**src/rtl/four_bit_1to2demux_buf_pkg.sv**
```systemverilog
// rtl/four_bit_1to2demux_buf_pkg.sv - shared defaults and channel select encodings for the buffered 1-to-2 demux
package four_bit_1to2demux_buf_pkg;

    localparam int WIDTH_DEF = 4;
    localparam int DEPTH_DEF = 2;
    localparam int CNT_W_DEF = 8;

    localparam logic SEL_A = 1'b0;
    localparam logic SEL_B = 1'b1;

endpackage

```
**src/rtl/four_bit_1to2demux_buf_sync_fifo.sv**
```systemverilog
// rtl/four_bit_1to2demux_buf_sync_fifo.sv - single-clock FIFO with wrap-bit pointers and zeroed output when empty
module sync_fifo #(
    parameter int WIDTH = 4,
    parameter int DEPTH = 2
) (
    input  logic             clk,
    input  logic             reset,
    input  logic             push,
    input  logic [WIDTH-1:0] din,
    output logic             full,
    input  logic             pop,
    output logic [WIDTH-1:0] dout,
    output logic             empty
);

    localparam int AW = $clog2(DEPTH);
    localparam logic [AW:0] PTR_ONE = {{AW{1'b0}}, 1'b1};

    logic [AW:0]      wr_ptr;
    logic [AW:0]      rd_ptr;
    logic [WIDTH-1:0] mem [DEPTH];
    logic             do_push;
    logic             do_pop;

    // Guard locally so a misbehaving caller can never corrupt occupancy.
    assign do_push = push & ~full;
    assign do_pop  = pop & ~empty;

    assign empty = (wr_ptr == rd_ptr);
    assign full  = (wr_ptr[AW] != rd_ptr[AW]) && (wr_ptr[AW-1:0] == rd_ptr[AW-1:0]);
    assign dout  = empty ? '0 : mem[rd_ptr[AW-1:0]];

    always_ff @(posedge clk or posedge reset) begin
        if (reset) begin
            wr_ptr <= '0;
            rd_ptr <= '0;
        end else begin
            if (do_push) begin
                wr_ptr <= wr_ptr + PTR_ONE;
            end
            if (do_pop) begin
                rd_ptr <= rd_ptr + PTR_ONE;
            end
        end
    end

    // Storage needs no reset: stale entries are never visible because dout is masked when empty.
    always_ff @(posedge clk) begin
        if (do_push) begin
            mem[wr_ptr[AW-1:0]] <= din;
        end
    end

endmodule

```
**src/rtl/four_bit_1to2demux_buf.sv**
```systemverilog
// rtl/four_bit_1to2demux_buf.sv - steers one valid/ready stream into two independently buffered channels
module four_bit_1to2demux_buf
    import four_bit_1to2demux_buf_pkg::*;
#(
    parameter int WIDTH = WIDTH_DEF,
    parameter int DEPTH = DEPTH_DEF,
    parameter int CNT_W = CNT_W_DEF
) (
    input  logic             clk,
    input  logic             reset,
    input  logic             in_valid,
    output logic             in_ready,
    input  logic             in_sel,
    input  logic [WIDTH-1:0] in_data,
    output logic             a_valid,
    input  logic             a_ready,
    output logic [WIDTH-1:0] a_data,
    output logic             b_valid,
    input  logic             b_ready,
    output logic [WIDTH-1:0] b_data,
    output logic [CNT_W-1:0] a_count,
    output logic [CNT_W-1:0] b_count
);

    localparam logic [CNT_W-1:0] CNT_ONE = {{(CNT_W-1){1'b0}}, 1'b1};

    logic full_a;
    logic full_b;
    logic empty_a;
    logic empty_b;
    logic acc;
    logic push_a;
    logic push_b;
    logic pop_a;
    logic pop_b;

    // Ready depends only on the selected FIFO's fullness, never on a_ready/b_ready.
    assign in_ready = (in_sel == SEL_B) ? ~full_b : ~full_a;
    assign acc      = in_valid & in_ready;
    assign push_a   = acc & ~in_sel;
    assign push_b   = acc & in_sel;

    assign a_valid = ~empty_a;
    assign b_valid = ~empty_b;
    assign pop_a   = a_valid & a_ready;
    assign pop_b   = b_valid & b_ready;

    sync_fifo #(
        .WIDTH (WIDTH),
        .DEPTH (DEPTH)
    ) fifo_a (
        .clk   (clk),
        .reset (reset),
        .push  (push_a),
        .din   (in_data),
        .full  (full_a),
        .pop   (pop_a),
        .dout  (a_data),
        .empty (empty_a)
    );

    sync_fifo #(
        .WIDTH (WIDTH),
        .DEPTH (DEPTH)
    ) fifo_b (
        .clk   (clk),
        .reset (reset),
        .push  (push_b),
        .din   (in_data),
        .full  (full_b),
        .pop   (pop_b),
        .dout  (b_data),
        .empty (empty_b)
    );

    // Delivered-word counters wrap silently.
    always_ff @(posedge clk or posedge reset) begin
        if (reset) begin
            a_count <= '0;
            b_count <= '0;
        end else begin
            if (pop_a) begin
                a_count <= a_count + CNT_ONE;
            end
            if (pop_b) begin
                b_count <= b_count + CNT_ONE;
            end
        end
    end

endmodule
```
**config.mk**
```make
export PLATFORM = asap7
export DESIGN_NAME = four_bit_1to2demux_buf
export DESIGN_NICKNAME = d
export VERILOG_FILES = /design/src/rtl/four_bit_1to2demux_buf_pkg.sv /design/src/rtl/four_bit_1to2demux_buf_sync_fifo.sv /design/src/rtl/four_bit_1to2demux_buf.sv
export SDC_FILE = /design/constraint.sdc
export NUM_CORES = 1
export LEC_CHECK = 0
export ABC_AREA = 1
export BUFFER_PORTS_ARGS = -buffer_cell BUFx4_ASAP7_75t_R
export CORE_MARGIN = 1
export CORE_UTILIZATION = 58
export CORNER = WC
export DETAILED_ROUTE_END_ITERATION = 10
export GPL_TIMING_DRIVEN = 1
export PLACE_DENSITY = 0.82
export SYNTH_ARGS = -nofsm -noshare
export SYNTH_HDL_FRONTEND = slang
export SYNTH_HIERARCHICAL = 1
export SYNTH_MINIMUM_KEEP_SIZE = 0
export SYNTH_SLANG_ARGS = --single-unit
```
**constraint.sdc**
```tcl
# times in ps, capacitances in fF
create_clock -name clk -period 480 [get_ports clk]
set_input_delay 96 -clock clk [delete_from_list [all_inputs] [get_ports clk]]
set_output_delay 96 -clock clk [all_outputs]
set_load 1 [all_outputs]
```
==> results of run 1 <==
==> per-layer routing <==
layer	global-route usage	vias to the layer above	wire length (um)
M1	-	903	-
M2	0.149	1200	208
M3	0.153	84	277
M4	0.0252	25	36
M5	0.0215	0	16
M6	0	0	0
M7	0	-	0
==> how the worst min path moves through the flow <==
stage          cells after the start                    from  slack [ps]                           end
6_report                           2                   reset          30  fifo_b/wr_ptr[1]$_DFFE_PP0P_
5_1_grt                            2                   reset          23  fifo_b/wr_ptr[1]$_DFFE_PP0P_
4_1_cts                            2                   reset          27  fifo_b/wr_ptr[1]$_DFFE_PP0P_
3_5_place_dp                       1  a_count[6]$_DFFE_PP0P_          85        a_count[6]$_DFFE_PP0P_
3_3_place_gp                       1  a_count[6]$_DFFE_PP0P_          83        a_count[6]$_DFFE_PP0P_
2_1_floorplan                      1                   reset          81  fifo_a/rd_ptr[0]$_DFFE_PP0P_
==> kinds of logic (layout without fill, tap and decap cells) <==
family,count (synthesis),in the layout,share of synthesized area
other,3,24,0.00364
buffers and inverters,58,113,0.0816
XOR/XNOR,22,22,0.0994
AO/OA/AOI/OAI,45,45,0.136
AND/OR/NAND/NOR,91,91,0.298
flip-flops,40,40,0.382
==> area by class of cell <==
| class | count | area [um^2] | area share |
|---|---|---|---|
| Inverter | 52 | 2.38 | 0.0539 |
| Tie cell | 24 | 1.05 | 0.0238 |
| Multi-Input combinational cell | 158 | 19.3 | 0.439 |
| Sequential cell | 40 | 13.8 | 0.312 |
| Clock buffer | 8 | 0.656 | 0.0149 |
| Tap cell | 56 | 1.63 | 0.0371 |
| Timing Repair Buffer | 53 | 5.23 | 0.119 |
==> worst max-delay path, delay by kind of cell (launching register included) <==
family / cells / cell delay [ps]
flip-flops: 1 / 127
AO/OA/AOI/OAI: 1 / 29
buffers and inverters: 1 / 27
AND/OR/NAND/NOR: 2 / 47
XOR/XNOR: 1 / 71
==> metrics by stage <==
stage / setup slack, ps / util
6_report: 3.64 / 0.744
5_1_grt: -16.4 / 0.744
3_5_place_dp: 38.0 / 0.715
4_1_cts: -4.22 / 0.732
2_1_floorplan: 64.5 / -
3_3_place_gp: 44.3 / 0.715
==> power by group <==
group,leakage [nW],switching (mW),total (mW),internal (mW)
combinational,307,0.198,0.393,0.195
clock,9.19,0.0243,0.0400,0.0157
sequential,108,0.0301,0.173,0.143
total,424,0.252,0.606,0.353
==> layout by cell type, fill, tap and decap left out <==
cell	instances
INVx1_ASAP7_75t_R	45
BUFx4_ASAP7_75t_R	31
DFFASRHQNx1_ASAP7_75t_R	24
TIEHIx1_ASAP7_75t_R	24
NOR2x1_ASAP7_75t_R	23
OAI21x1_ASAP7_75t_R	22
NAND2x2_ASAP7_75t_R	20
BUFx2_ASAP7_75t_R	19
NAND3x1_ASAP7_75t_R	18
XOR2x2_ASAP7_75t_R	16
DFFHQNx1_ASAP7_75t_R	16
AND2x2_ASAP7_75t_R	13
AO21x1_ASAP7_75t_R	11
AOI21x1_ASAP7_75t_R	10
NAND2x1_ASAP7_75t_R	8
INVx2_ASAP7_75t_R	7
BUFx4f_ASAP7_75t_R	7
NOR2x2_ASAP7_75t_R	4
XNOR2x1_ASAP7_75t_R	4
BUFx6f_ASAP7_75t_R	3
NOR3x1_ASAP7_75t_R	2
OA21x2_ASAP7_75t_R	2
XNOR2x2_ASAP7_75t_R	2
AND4x1_ASAP7_75t_R	1
AND4x2_ASAP7_75t_R	1
AND3x1_ASAP7_75t_R	1
BUFx3_ASAP7_75t_R	1
==> repair_timing <==
item / CTS / global route
setup buffers: 3 / 6
gates resized for setup: 6 / 13
hold buffers: 0 / 0
pin swaps: 6 / 8
setup endpoints to repair: 11 / 11
==> sequential cells by signal (all words and copies together), names as in the netlist <==
signal	count
fifo_a/mem	8
fifo_b/wr_ptr	2
fifo_b/mem	8
fifo_a/rd_ptr	2
fifo_a/wr_ptr	2
a_count	8
b_count	8
fifo_b/rd_ptr	2
==> impl_summary.log, run 1 <==
[metrics] R2R setup slack: about 14 ps
[metrics] clock transition at the registers of the reported paths: about 55 ps
[metrics] largest net degree at the start of global routing: 17
[metrics] final net count: between 300 and 400
[metrics] DRT antenna net count: 0
[metrics] via count of the first global-routing pass: 2,192
[metrics] Peak Freq: between 2000 and 2500 MHz
[metrics] Hold Fails Final Rpt: 0
[metrics] Yosys warning count: 34
[metrics] Clock Skews: ~8 ps
[metrics] startpoint-to-endpoint class of the critical path: register to output port
[metrics] Max rail drop VDD: 3.09 mV
[metrics] critical path data arrival time: about 380 ps
[metrics] Chip Height: roughly 9.9 um
[metrics] global-route usage over all layers: 0.0720
[metrics] async set-reset flop share out of synthesis: 0.600
[metrics] result of the run: finished, final reports clean
[metrics] # rows: 28
[metrics] Congestion Overflow GR: 0
[metrics] sequential cell area fraction in the yosys report: 0.382
[metrics] area post-placement: approximately 42 um^2
[metrics] Die Outline Area: between 90 and 100 um^2
[metrics] final number of setup-violating endpoints: 0
[metrics] number of vias per cell after detailed routing: roughly 5.7
[metrics] Clk Latency, worst-skew pair: between 70 and 80 ps
[metrics] crit end category: output port
[metrics] hold slack: approximately 30 ps
[metrics] Cell Count, Final, Fillers Out: approximately 390
[metrics] class of the worst hold path: input pin to asynchronous set/reset pin
[metrics] total design power: around 600 uW
[metrics] antenna diode count: 0
[metrics] number of vias in the routed layout: between 2,000 and 2,500
[metrics] count of distinct cell types in the synthesized netlist: 25
[metrics] slew at the pin with the worst max-slew slack: 203 ps
[metrics] fraction of synthesized cell area taken by the top area cell type: 0.252
[metrics] cell area after layout: between 40 and 50 um^2
[metrics] number of storage elements in the synthesis netlist: 40
[metrics] leakage power: between 400 and 500 nW
[metrics] count of H-tree levels built during CTS: 2
[metrics] starting DRC count in detailed routing: 18
[metrics] Initial DRT Pass Iterations: 3
[metrics] setup total negative slack: 0 ps
[metrics] highest net fanout along the worst path: 3
[metrics] number of remaining DRC errors: 0
[metrics] Core ar.: slightly below 60 um^2
[metrics] Detailed Route WL: roughly 540 um
[metrics] most frequent cell on the critical path: NOR2x1_ASAP7_75t_R
[metrics] placed wire-length estimate: 417 um
[metrics] TritonCTS Buffers: 5
[metrics] peak per-stage delay on the critical path: roughly 130 ps
[metrics] fin crit period: about 480 ps
[metrics] fraction of layout cells with a size suffix above 1: 0.376
[metrics] count of input and output buffers: 36
[metrics] Root Buffer: BUFx2_ASAP7_75t_R
[metrics] number of pins exceeding their max-slew limit in the final report: 0
[metrics] I/O Pins: 37
[metrics] Worst R2R End: fifo_a/mem[1][0]$_DFFE_PP_
[metrics] Die Wd: between 9 and 10 um
[metrics] cell at the slowest stage of the critical path: DFFASRHQNx1_ASAP7_75t_R
[metrics] maximum number of buffers from clock root to sink: 2
[metrics] instance count after placement with tap cells included: roughly 370
[metrics] CTS tree: done
[metrics] headroom to the max-slew limit: 0.367
[metrics] top-count cell post-synth: INVx1_ASAP7_75t_R
[metrics] first element of the critical path: fifo_a/rd_ptr[0]$_DFFE_PP0P_
[metrics] Post-Syn Instances: roughly 260
[metrics] FF-to-FF path depth: 10
[metrics] R2R Path Start: fifo_a/rd_ptr[0]$_DFFE_PP0P_
[metrics] critical path, cell by cell: XOR2x2 > NOR2x1 > NOR2x1 > AO21x1 > BUFx4f
[metrics] crit path capture: in_ready
[metrics] Routed WL per cell: approximately 1.4 um
[metrics] Synth area leader: DFFASRHQNx1_ASAP7_75t_R
[metrics] top flip-flop cell by instance count after synthesis: DFFASRHQNx1_ASAP7_75t_R
[metrics] leading post-synthesis cells by cell area: DFFASRHQNx1_ASAP7_75t_R (25%), DFFHQNx1_ASAP7_75t_R (13%), NAND3x1_ASAP7_75t_R (8.0%)
[metrics] crit share post-route: 0.992
[metrics] Synth top cells by count: INVx1_ASAP7_75t_R (48), DFFASRHQNx1_ASAP7_75t_R (24), NOR2x1_ASAP7_75t_R (23)
[metrics] initial standard-cell utilization of the core: 0.609
[metrics] max cap viols: 0
[metrics] fillcell total: ~300
[metrics] Final GP Congestion: 0.534
[metrics] synthesis-to-layout area growth: 22.2%
[metrics] Post-Synthesis Cell Area: 36.1 um^2
[metrics] Synth Area per Inst: 0.139 um^2
[metrics] sort of element at the start of the critical path: register
[metrics] data required time at the worst endpoint: approximately 380 ps
[metrics] unrepaired setup endpoints after global routing: yes
[metrics] pwr dens: around 14,000 nW/um^2
[metrics] Clock Sink Count: 40
[metrics] global-route wire length before repair: approximately 930 um
No activity file was read; power rests on OpenSTA's default activity.
==> inputs of run 2 (changes only) <==
ABC_AREA = default   (was 1)
CORE_UTILIZATION = 57   (was 58)
RECOVER_POWER = 25   (was default)
clock period = 540 ps   (was 480 ps; I/O delays follow)
==> impl_summary.log, run 2 <==
[metrics] Chip Height: 9.57 um (-3.2%)
[metrics] Core ar.: 54.7 um^2 (-7.6%)
[metrics] via count of the first global-routing pass: 2,058 (-6.1%)
[metrics] setup total negative slack: 0 ps (unchanged)
[metrics] highest net fanout along the worst path: 7 (+4)
[metrics] sequential cell area fraction in the yosys report: 0.421 (+0.0399)
[metrics] Final GP Congestion: 0.551 (+3.2%)
[metrics] cell area after layout: 38.5 um^2 (-13%)
[metrics] global-route usage over all layers: 0.0772 (+0.00519)
[metrics] Synth area leader: DFFASRHQNx1_ASAP7_75t_R
[metrics] slew at the pin with the worst max-slew slack: 201 ps (-1.82 ps)
[metrics] Post-Syn Instances: 246 (-5.0%)
[metrics] top-count cell post-synth: INVx1_ASAP7_75t_R
[metrics] headroom to the max-slew limit: 0.373 (+0.00569)
[metrics] total of hold buffers inserted after clock tree synthesis: 0 (unchanged)
[metrics] setup slack of the critical path after layout: 12.9 ps (+9.22 ps)
[metrics] hold slack: 43.4 ps (+13.8 ps)
[metrics] Yosys warning count: 34 (unchanged)
[metrics] count of H-tree levels built during CTS: 2 (unchanged)
[metrics] area post-placement: 37.7 um^2 (-11%)
[metrics] class of the worst hold path: input pin to asynchronous set/reset pin
[metrics] Initial DRT Pass Iterations: 3 (unchanged)
[metrics] leakage power: 354 nW (-17%)
[metrics] fillcell total: 300 (-2.9%)
[metrics] maximum number of buffers from clock root to sink: 2 (unchanged)
[metrics] Clock Sink Count: 40 (unchanged)
[metrics] antenna diode count: 0 (unchanged)
[metrics] CTS tree: done
[metrics] pwr dens: 12,100 nW/um^2 (-12%)
[metrics] startpoint-to-endpoint class of the critical path: register to output port
[metrics] most common cell after layout, fill and taps aside: INVx1_ASAP7_75t_R
[metrics] crit share post-route: 0.976
[metrics] final number of setup-violating endpoints: 0 (unchanged)
[metrics] sort of element at the start of the critical path: register
[metrics] Hold Fails Final Rpt: 0 (unchanged)
[metrics] number of pins exceeding their max-slew limit in the final report: 0 (unchanged)
[metrics] Clk Latency, worst-skew pair: 79 ps (about the same)
[metrics] result of the run: finished, final reports clean
[metrics] # rows: 27 (-3.6%)
[metrics] final net count: 308 (-10%)
[metrics] Synth top cells by count: INVx1_ASAP7_75t_R (54), AND3x1_ASAP7_75t_R (24), DFFASRHQNx1_ASAP7_75t_R (24)
[metrics] DRT antenna net count: 0 (unchanged)
[metrics] data required time at the worst endpoint: 432 ps (+48 ps)
[metrics] TritonCTS Buffers: 5 (unchanged)
[metrics] count of input and output buffers: 36 (unchanged)
[metrics] top flip-flop cell by instance count after synthesis: DFFASRHQNx1_ASAP7_75t_R
[metrics] Peak Freq: ~1900 MHz
[metrics] global-route wire length before repair: 902 um (-2.9%)
[metrics] commonest cells after routing, fill and taps aside: INVx1_ASAP7_75t_R (53), BUFx4_ASAP7_75t_R (36), AND3x1_ASAP7_75t_R (24), DFFASRHQNx1_ASAP7_75t_R (24), TIEHIx1_ASAP7_75t_R (24)
[metrics] unrepaired setup endpoints after global routing: no
[metrics] Max rail drop VDD: 2.72 mV (-12%)
[metrics] dpl ws: 53.2 ps (+15.2 ps)
[metrics] crit end category: output port
[metrics] number of vias per cell after detailed routing: 6.35 (+12%)
[metrics] R2R Path Start: fifo_b/rd_ptr[1]$_DFFE_PP0P_
[metrics] number of remaining DRC errors: 0 (unchanged)
[metrics] leading post-synthesis cells by cell area: DFFASRHQNx1_ASAP7_75t_R (28%), DFFHQNx1_ASAP7_75t_R (14%), XNOR2x2_ASAP7_75t_R (7.4%)
[metrics] largest net degree at the start of global routing: 17 (unchanged)
[metrics] max cap viols: 0 (unchanged)
[metrics] number of storage elements in the synthesis netlist: 40 (unchanged)
[metrics] critical path data arrival time: 419 ps (+39 ps)
[metrics] placed wire-length estimate: 437 um (+4.7%)
[metrics] starting DRC count in detailed routing: 29 (+11)
[metrics] Die Outline Area: 91.6 um^2 (-6.3%)
[metrics] Synth Area per Inst: 0.133 um^2 (-4.7%)
[metrics] Die Wd: 9.57 um (-3.2%)
[metrics] Congestion Overflow GR: 0 (unchanged)
[metrics] number of vias in the routed layout: 2,243 (+1.4%)
[metrics] fin crit period: around 530 ps
[metrics] synthesis-to-layout area growth: 17.9%
[metrics] initial standard-cell utilization of the core: 0.597 (-0.0125)
[metrics] Post-Synthesis Cell Area: 32.7 um^2 (-9.5%)
[metrics] fraction of layout cells with a size suffix above 1: 0.314 (-0.0617)
[metrics] Detailed Route WL: 550 um (+2.4%)
[metrics] Routed WL per cell: 1.56 um (+13%)
[metrics] Clock Skews: 8.21 ps (+0.185 ps)
[metrics] async set-reset flop share out of synthesis: 0.600 (unchanged)
[metrics] fraction of synthesized cell area taken by the top area cell type: 0.279 (+0.0263)
[metrics] I/O Pins: 37 (unchanged)
[metrics] Root Buffer: BUFx2_ASAP7_75t_R
[metrics] count of distinct cell types in the synthesized netlist: 25 (unchanged)
[metrics] first element of the critical path: fifo_b/rd_ptr[1]$_DFFE_PP0P_
[metrics] clock transition at the registers of the reported paths: 55 ps (about the same)
run 2: layout make-up:
| cell class | instances | area, um^2 | share of cell area |
|---|---|---|---|
| inverters | 54 | 2.38 | 0.0617 |
| flip-flops and latches | 40 | 13.8 | 0.357 |
| clock inverters | 1 | 0.0729 | 0.00189 |
| tie cells | 24 | 1.05 | 0.0273 |
| repair buffers | 42 | 4.11 | 0.107 |
| clock buffers | 7 | 0.642 | 0.0167 |
| well taps | 54 | 1.57 | 0.0409 |
| multi-input cells | 131 | 14.9 | 0.387 |
run 2: worst max-delay path, stage by stage (launching register included):
cell and delay, ps:
DFFASRHQNx1_ASAP7_75t_R 133, XOR2x2_ASAP7_75t_R 88, AND2x2_ASAP7_75t_R 41, NAND2x1_ASAP7_75t_R 13, OA21x2_ASAP7_75t_R 25, BUFx4_ASAP7_75t_R 39
run 2: where the power goes:
| part | internal, mW | switching, mW | leakage, nW | total [mW] |
|---|---|---|---|---|
| clock | 0.0155 | 0.0219 | 11.0 | 0.0374 |
| combinational | 0.151 | 0.123 | 236 | 0.274 |
| sequential | 0.127 | 0.0264 | 107 | 0.154 |
| total | 0.294 | 0.171 | 354 | 0.466 |
run 2: kinds of logic (layout without fill, tap and decap cells):
logic type      count (synthesis)  count (layout)  synth area share
xor+xnor                       20              20            0.0996
other cells                     3              24           0.00402
flops                          40              40             0.421
compound gates                 41              41             0.162
simple gates                   70              70             0.195
buf+inv                        72             104             0.118
run 2: timing repair:
action                                  in CTS  in global routing
gates resized for setup                      1                  0
endpoints found under the setup margin       1                  1
setup buffers                                0                  1
run 2: worst paths after layout:
check,slack [ps],to,cells past startpoint
min in group clk,90,fifo_a/mem[1][3]$_DFFE_PP_,3
worst min register to register,97,fifo_a/mem[1][0]$_DFFE_PP_,2
worst max register to register,43,b_count[6]$_DFFE_PP0P_,6
worst max-delay path,13,in_ready,5
max in group asynchronous,407,a_count[6]$_DFFE_PP0P_,2
worst min-delay path,43,fifo_b/wr_ptr[0]$_DFFE_PP0P_,2
run 2: metrics by stage:
stage,total power [mW],util,instances
finish,0.466,0.704,353
global route,0.484,0.704,353
CTS,0.467,0.702,352
detailed placement,0.431,0.689,344
global placement,0.427,0.689,344
floorplan,0.372,-,267
run 2: per-layer routing:
| layer | track usage | up-vias | wire (um) |
|---|---|---|---|
| M7 | 0 | - | 0 |
| M6 | 0 | 0 | 0 |
| M5 | 0.0245 | 0 | 19 |
| M4 | 0.0248 | 24 | 55 |
| M3 | 0.160 | 152 | 277 |
| M2 | 0.166 | 1197 | 197 |
| M1 | - | 870 | - |
==> inputs of run 3 (changes only) <==
CORE_UTILIZATION = 30   (was 57)
PLACE_DENSITY = 0.5   (was 0.82)
==> impl_summary.log, run 3 (same netlist as run 2, synthesis figures left out) <==
[metrics] number of cells on the critical path: 5 (unchanged)
[metrics] CTS tree: done
[metrics] Die Outline Area: 155 um^2 (+69%)
[metrics] setup total negative slack: 0 ps (unchanged)
[metrics] most common cell after layout, fill and taps aside: INVx1_ASAP7_75t_R
[metrics] Clock Skews: 9.03 ps (+0.820 ps)
[metrics] Top delay family on crit path: flip-flops
[metrics] Die Wd: 12.4 um (+30%)
[metrics] Max rail drop VDD: 3.27 mV (+20%)
[metrics] maximum number of buffers from clock root to sink: 2 (unchanged)
[metrics] total of hold buffers inserted after clock tree synthesis: 0 (unchanged)
[metrics] initial standard-cell utilization of the core: 0.307 (-0.290)
[metrics] number of remaining DRC errors: 0 (unchanged)
[metrics] final number of setup-violating endpoints: 0 (unchanged)
[metrics] crit path capture: in_ready
[metrics] Routed WL per cell: 1.54 um (-1.1%)
[metrics] sort of element at the start of the critical path: register
[metrics] result of the run: finished, final reports clean
[metrics] cell at the slowest stage of the critical path: DFFASRHQNx1_ASAP7_75t_R
[metrics] placed wire-length estimate: 463 um (+6.0%)
[metrics] headroom to the max-slew limit: 0.306 (-0.0672)
[metrics] fin crit period: 527 ps (-0.441 ps)
[metrics] clock transition at the registers of the reported paths: 64 ps (+9 ps)
[metrics] Util after Layout: 0.370 (-0.334)
[metrics] final net count: 310 (+0.65%)
[metrics] Clk Latency, worst-skew pair: 83 ps (+3 ps)
[metrics] commonest cells after routing, fill and taps aside: INVx1_ASAP7_75t_R (53), BUFx4_ASAP7_75t_R (36), AND3x1_ASAP7_75t_R (24), DFFASRHQNx1_ASAP7_75t_R (24), TIEHIx1_ASAP7_75t_R (24)
[metrics] Cell Count, Final, Fillers Out: 377 (+6.8%)
[metrics] slew at the pin with the worst max-slew slack: 222 ps (+21.5 ps)
[metrics] max cap viols: 0 (unchanged)
[metrics] DRT antenna net count: 0 (unchanged)
[metrics] via count of the first global-routing pass: 2,061 (+0.15%)
[metrics] largest net degree at the start of global routing: 17 (unchanged)
[metrics] area post-placement: 38.4 um^2 (+1.9%)
[metrics] Final GP Congestion: 0.510 (-7.3%)
[metrics] Initial DRT Pass Iterations: 3 (unchanged)
[metrics] critical path data arrival time: 419 ps (about the same)
[metrics] synthesis-to-layout area growth: 20.4%
[metrics] FF-to-FF path depth: 6 (unchanged)
[metrics] antenna diode count: 0 (unchanged)
[metrics] startpoint-to-endpoint class of the critical path: register to output port
[metrics] global-route wire length before repair: 934 um (+3.5%)
[metrics] number of pins exceeding their max-slew limit in the final report: 0 (unchanged)
[metrics] count of H-tree levels built during CTS: 2 (unchanged)
[metrics] Detailed Route WL: 581 um (+5.6%)
[metrics] dpl ws: 61.4 ps (+8.21 ps)
[metrics] Core ar.: 106 um^2 (+94%)
[metrics] Peak Freq: 1900 MHz (about the same)
[metrics] cell area after layout: 39.3 um^2 (+2.1%)
[metrics] Clock Sink Count: 40 (unchanged)
[metrics] starting DRC count in detailed routing: 37 (+28%)
[metrics] count of input and output buffers: 36 (unchanged)
[metrics] highest net fanout along the worst path: 7 (unchanged)
[metrics] global-route usage over all layers: 0.0474 (-0.0298)
[metrics] class of the worst hold path: input pin to asynchronous set/reset pin
[metrics] peak per-stage delay on the critical path: 127 ps (-6 ps)
[metrics] crit share post-route: 0.975 (about the same)
[metrics] buffer and inverter count on the worst path: 2 (+1)
[metrics] data required time at the worst endpoint: 432 ps (about the same)
[metrics] crit end category: output port
[metrics] pwr dens: 11,900 nW/um^2 (-1.7%)
[metrics] Chip Height: 12.4 um (+30%)
[metrics] setup slack of the critical path after layout: 13.3 ps (+0.441 ps)
[metrics] fraction of layout cells with a size suffix above 1: 0.319 (+0.00456)
[metrics] leakage power: 357 nW (+0.82%)
[metrics] R2R setup slack: 55 ps (+11 ps)
[metrics] Root Buffer: BUFx2_ASAP7_75t_R
[metrics] TritonCTS Buffers: 5 (unchanged)
[metrics] Congestion Overflow GR: 0 (unchanged)
[metrics] critical path, cell by cell: XOR2x2 > AND2x2 > INVx1 > OA21x2 > BUFx4
[metrics] I/O Pins: 37 (unchanged)
[metrics] Hold Fails Final Rpt: 0 (unchanged)
[metrics] number of vias per cell after detailed routing: 5.75 (-9.5%)
[metrics] instance count after placement with tap cells included: 367 (+6.7%)
[metrics] number of vias in the routed layout: 2,167 (-3.4%)
[metrics] Worst R2R End: b_count[6]$_DFFE_PP0P_
[metrics] total design power: 467 uW (+0.32%)
[metrics] unrepaired setup endpoints after global routing: yes
[metrics] hold slack: 35.8 ps (-7.52 ps)
[metrics] R2R Path Start: fifo_b/rd_ptr[1]$_DFFE_PP0P_
[metrics] # rows: 38 (+41%)
[metrics] first element of the critical path: fifo_a/rd_ptr[1]$_DFFE_PP0P_
## run 3: cell types whose count changed in the layout (fill, tap and decap cells not counted)
cell,before,now
BUFx3_ASAP7_75t_R,0,1
BUFx10_ASAP7_75t_R,1,0
BUFx8_ASAP7_75t_R,0,1
INVx5_ASAP7_75t_R,0,1
## run 3: worst register-to-register path: stages (launching register included)
cell                     delay, ps
DFFASRHQNx1_ASAP7_75t_R        126
XNOR2x2_ASAP7_75t_R             71
NAND2x1_ASAP7_75t_R             35
INVx1_ASAP7_75t_R               24
OR5x1_ASAP7_75t_R               94
OR4x1_ASAP7_75t_R               67
XNOR2x2_ASAP7_75t_R             45
## run 3: repair_timing
action	in CTS	in global routing
gates cloned	0	0
setup buffers	0	2
endpoints found under the setup margin	1	3
resized for setup	1	1
pin swaps	0	2
## run 3: final cells by class
class	instances	area (um^2)
Clock buffer	6	0.539
Clock inverter	2	0.175
Fill cell	586	67.1
Inverter	54	2.38
Multi-Input combinational cell	131	14.9
Sequential cell	40	13.8
Tap cell	76	2.22
Tie cell	24	1.05
Timing Repair Buffer	44	4.27
## run 3: how the worst min path moves through the flow
stage	startpoint	to	slack (ps)	depth (start not counted)
floorplan	reset	fifo_a/rd_ptr[0]$_DFFE_PP0P_	93	1
global route	reset	fifo_a/rd_ptr[1]$_DFFE_PP0P_	31	2
CTS	reset	fifo_a/wr_ptr[1]$_DFFE_PP0P_	35	2
detailed placement	fifo_b/mem[1][0]$_DFFE_PP_	fifo_b/mem[1][0]$_DFFE_PP_	98	2
finish	reset	fifo_a/wr_ptr[1]$_DFFE_PP0P_	36	2
global placement	fifo_b/mem[1][0]$_DFFE_PP_	fifo_b/mem[1][0]$_DFFE_PP_	98	2
## run 3: report_power, final
part / internal [mW] / leakage (nW) / switching [mW] / total [mW]
sequential: 0.128 / 107 / 0.0258 / 0.153
clock: 0.0140 / 10.8 / 0.0241 / 0.0382
combinational: 0.153 / 239 / 0.123 / 0.276
total: 0.294 / 357 / 0.173 / 0.467
## run 3: per-layer routing
layer	track usage	share of wire	up-vias	wire (um)
M3	0.0919	0.46	78	269
M2	0.107	0.42	1192	246
M6	0	0	0	0
M1	-	-	875	-
M7	0	0	-	0
M4	0.0174	0.076	22	44
M5	0.0161	0.034	0	20
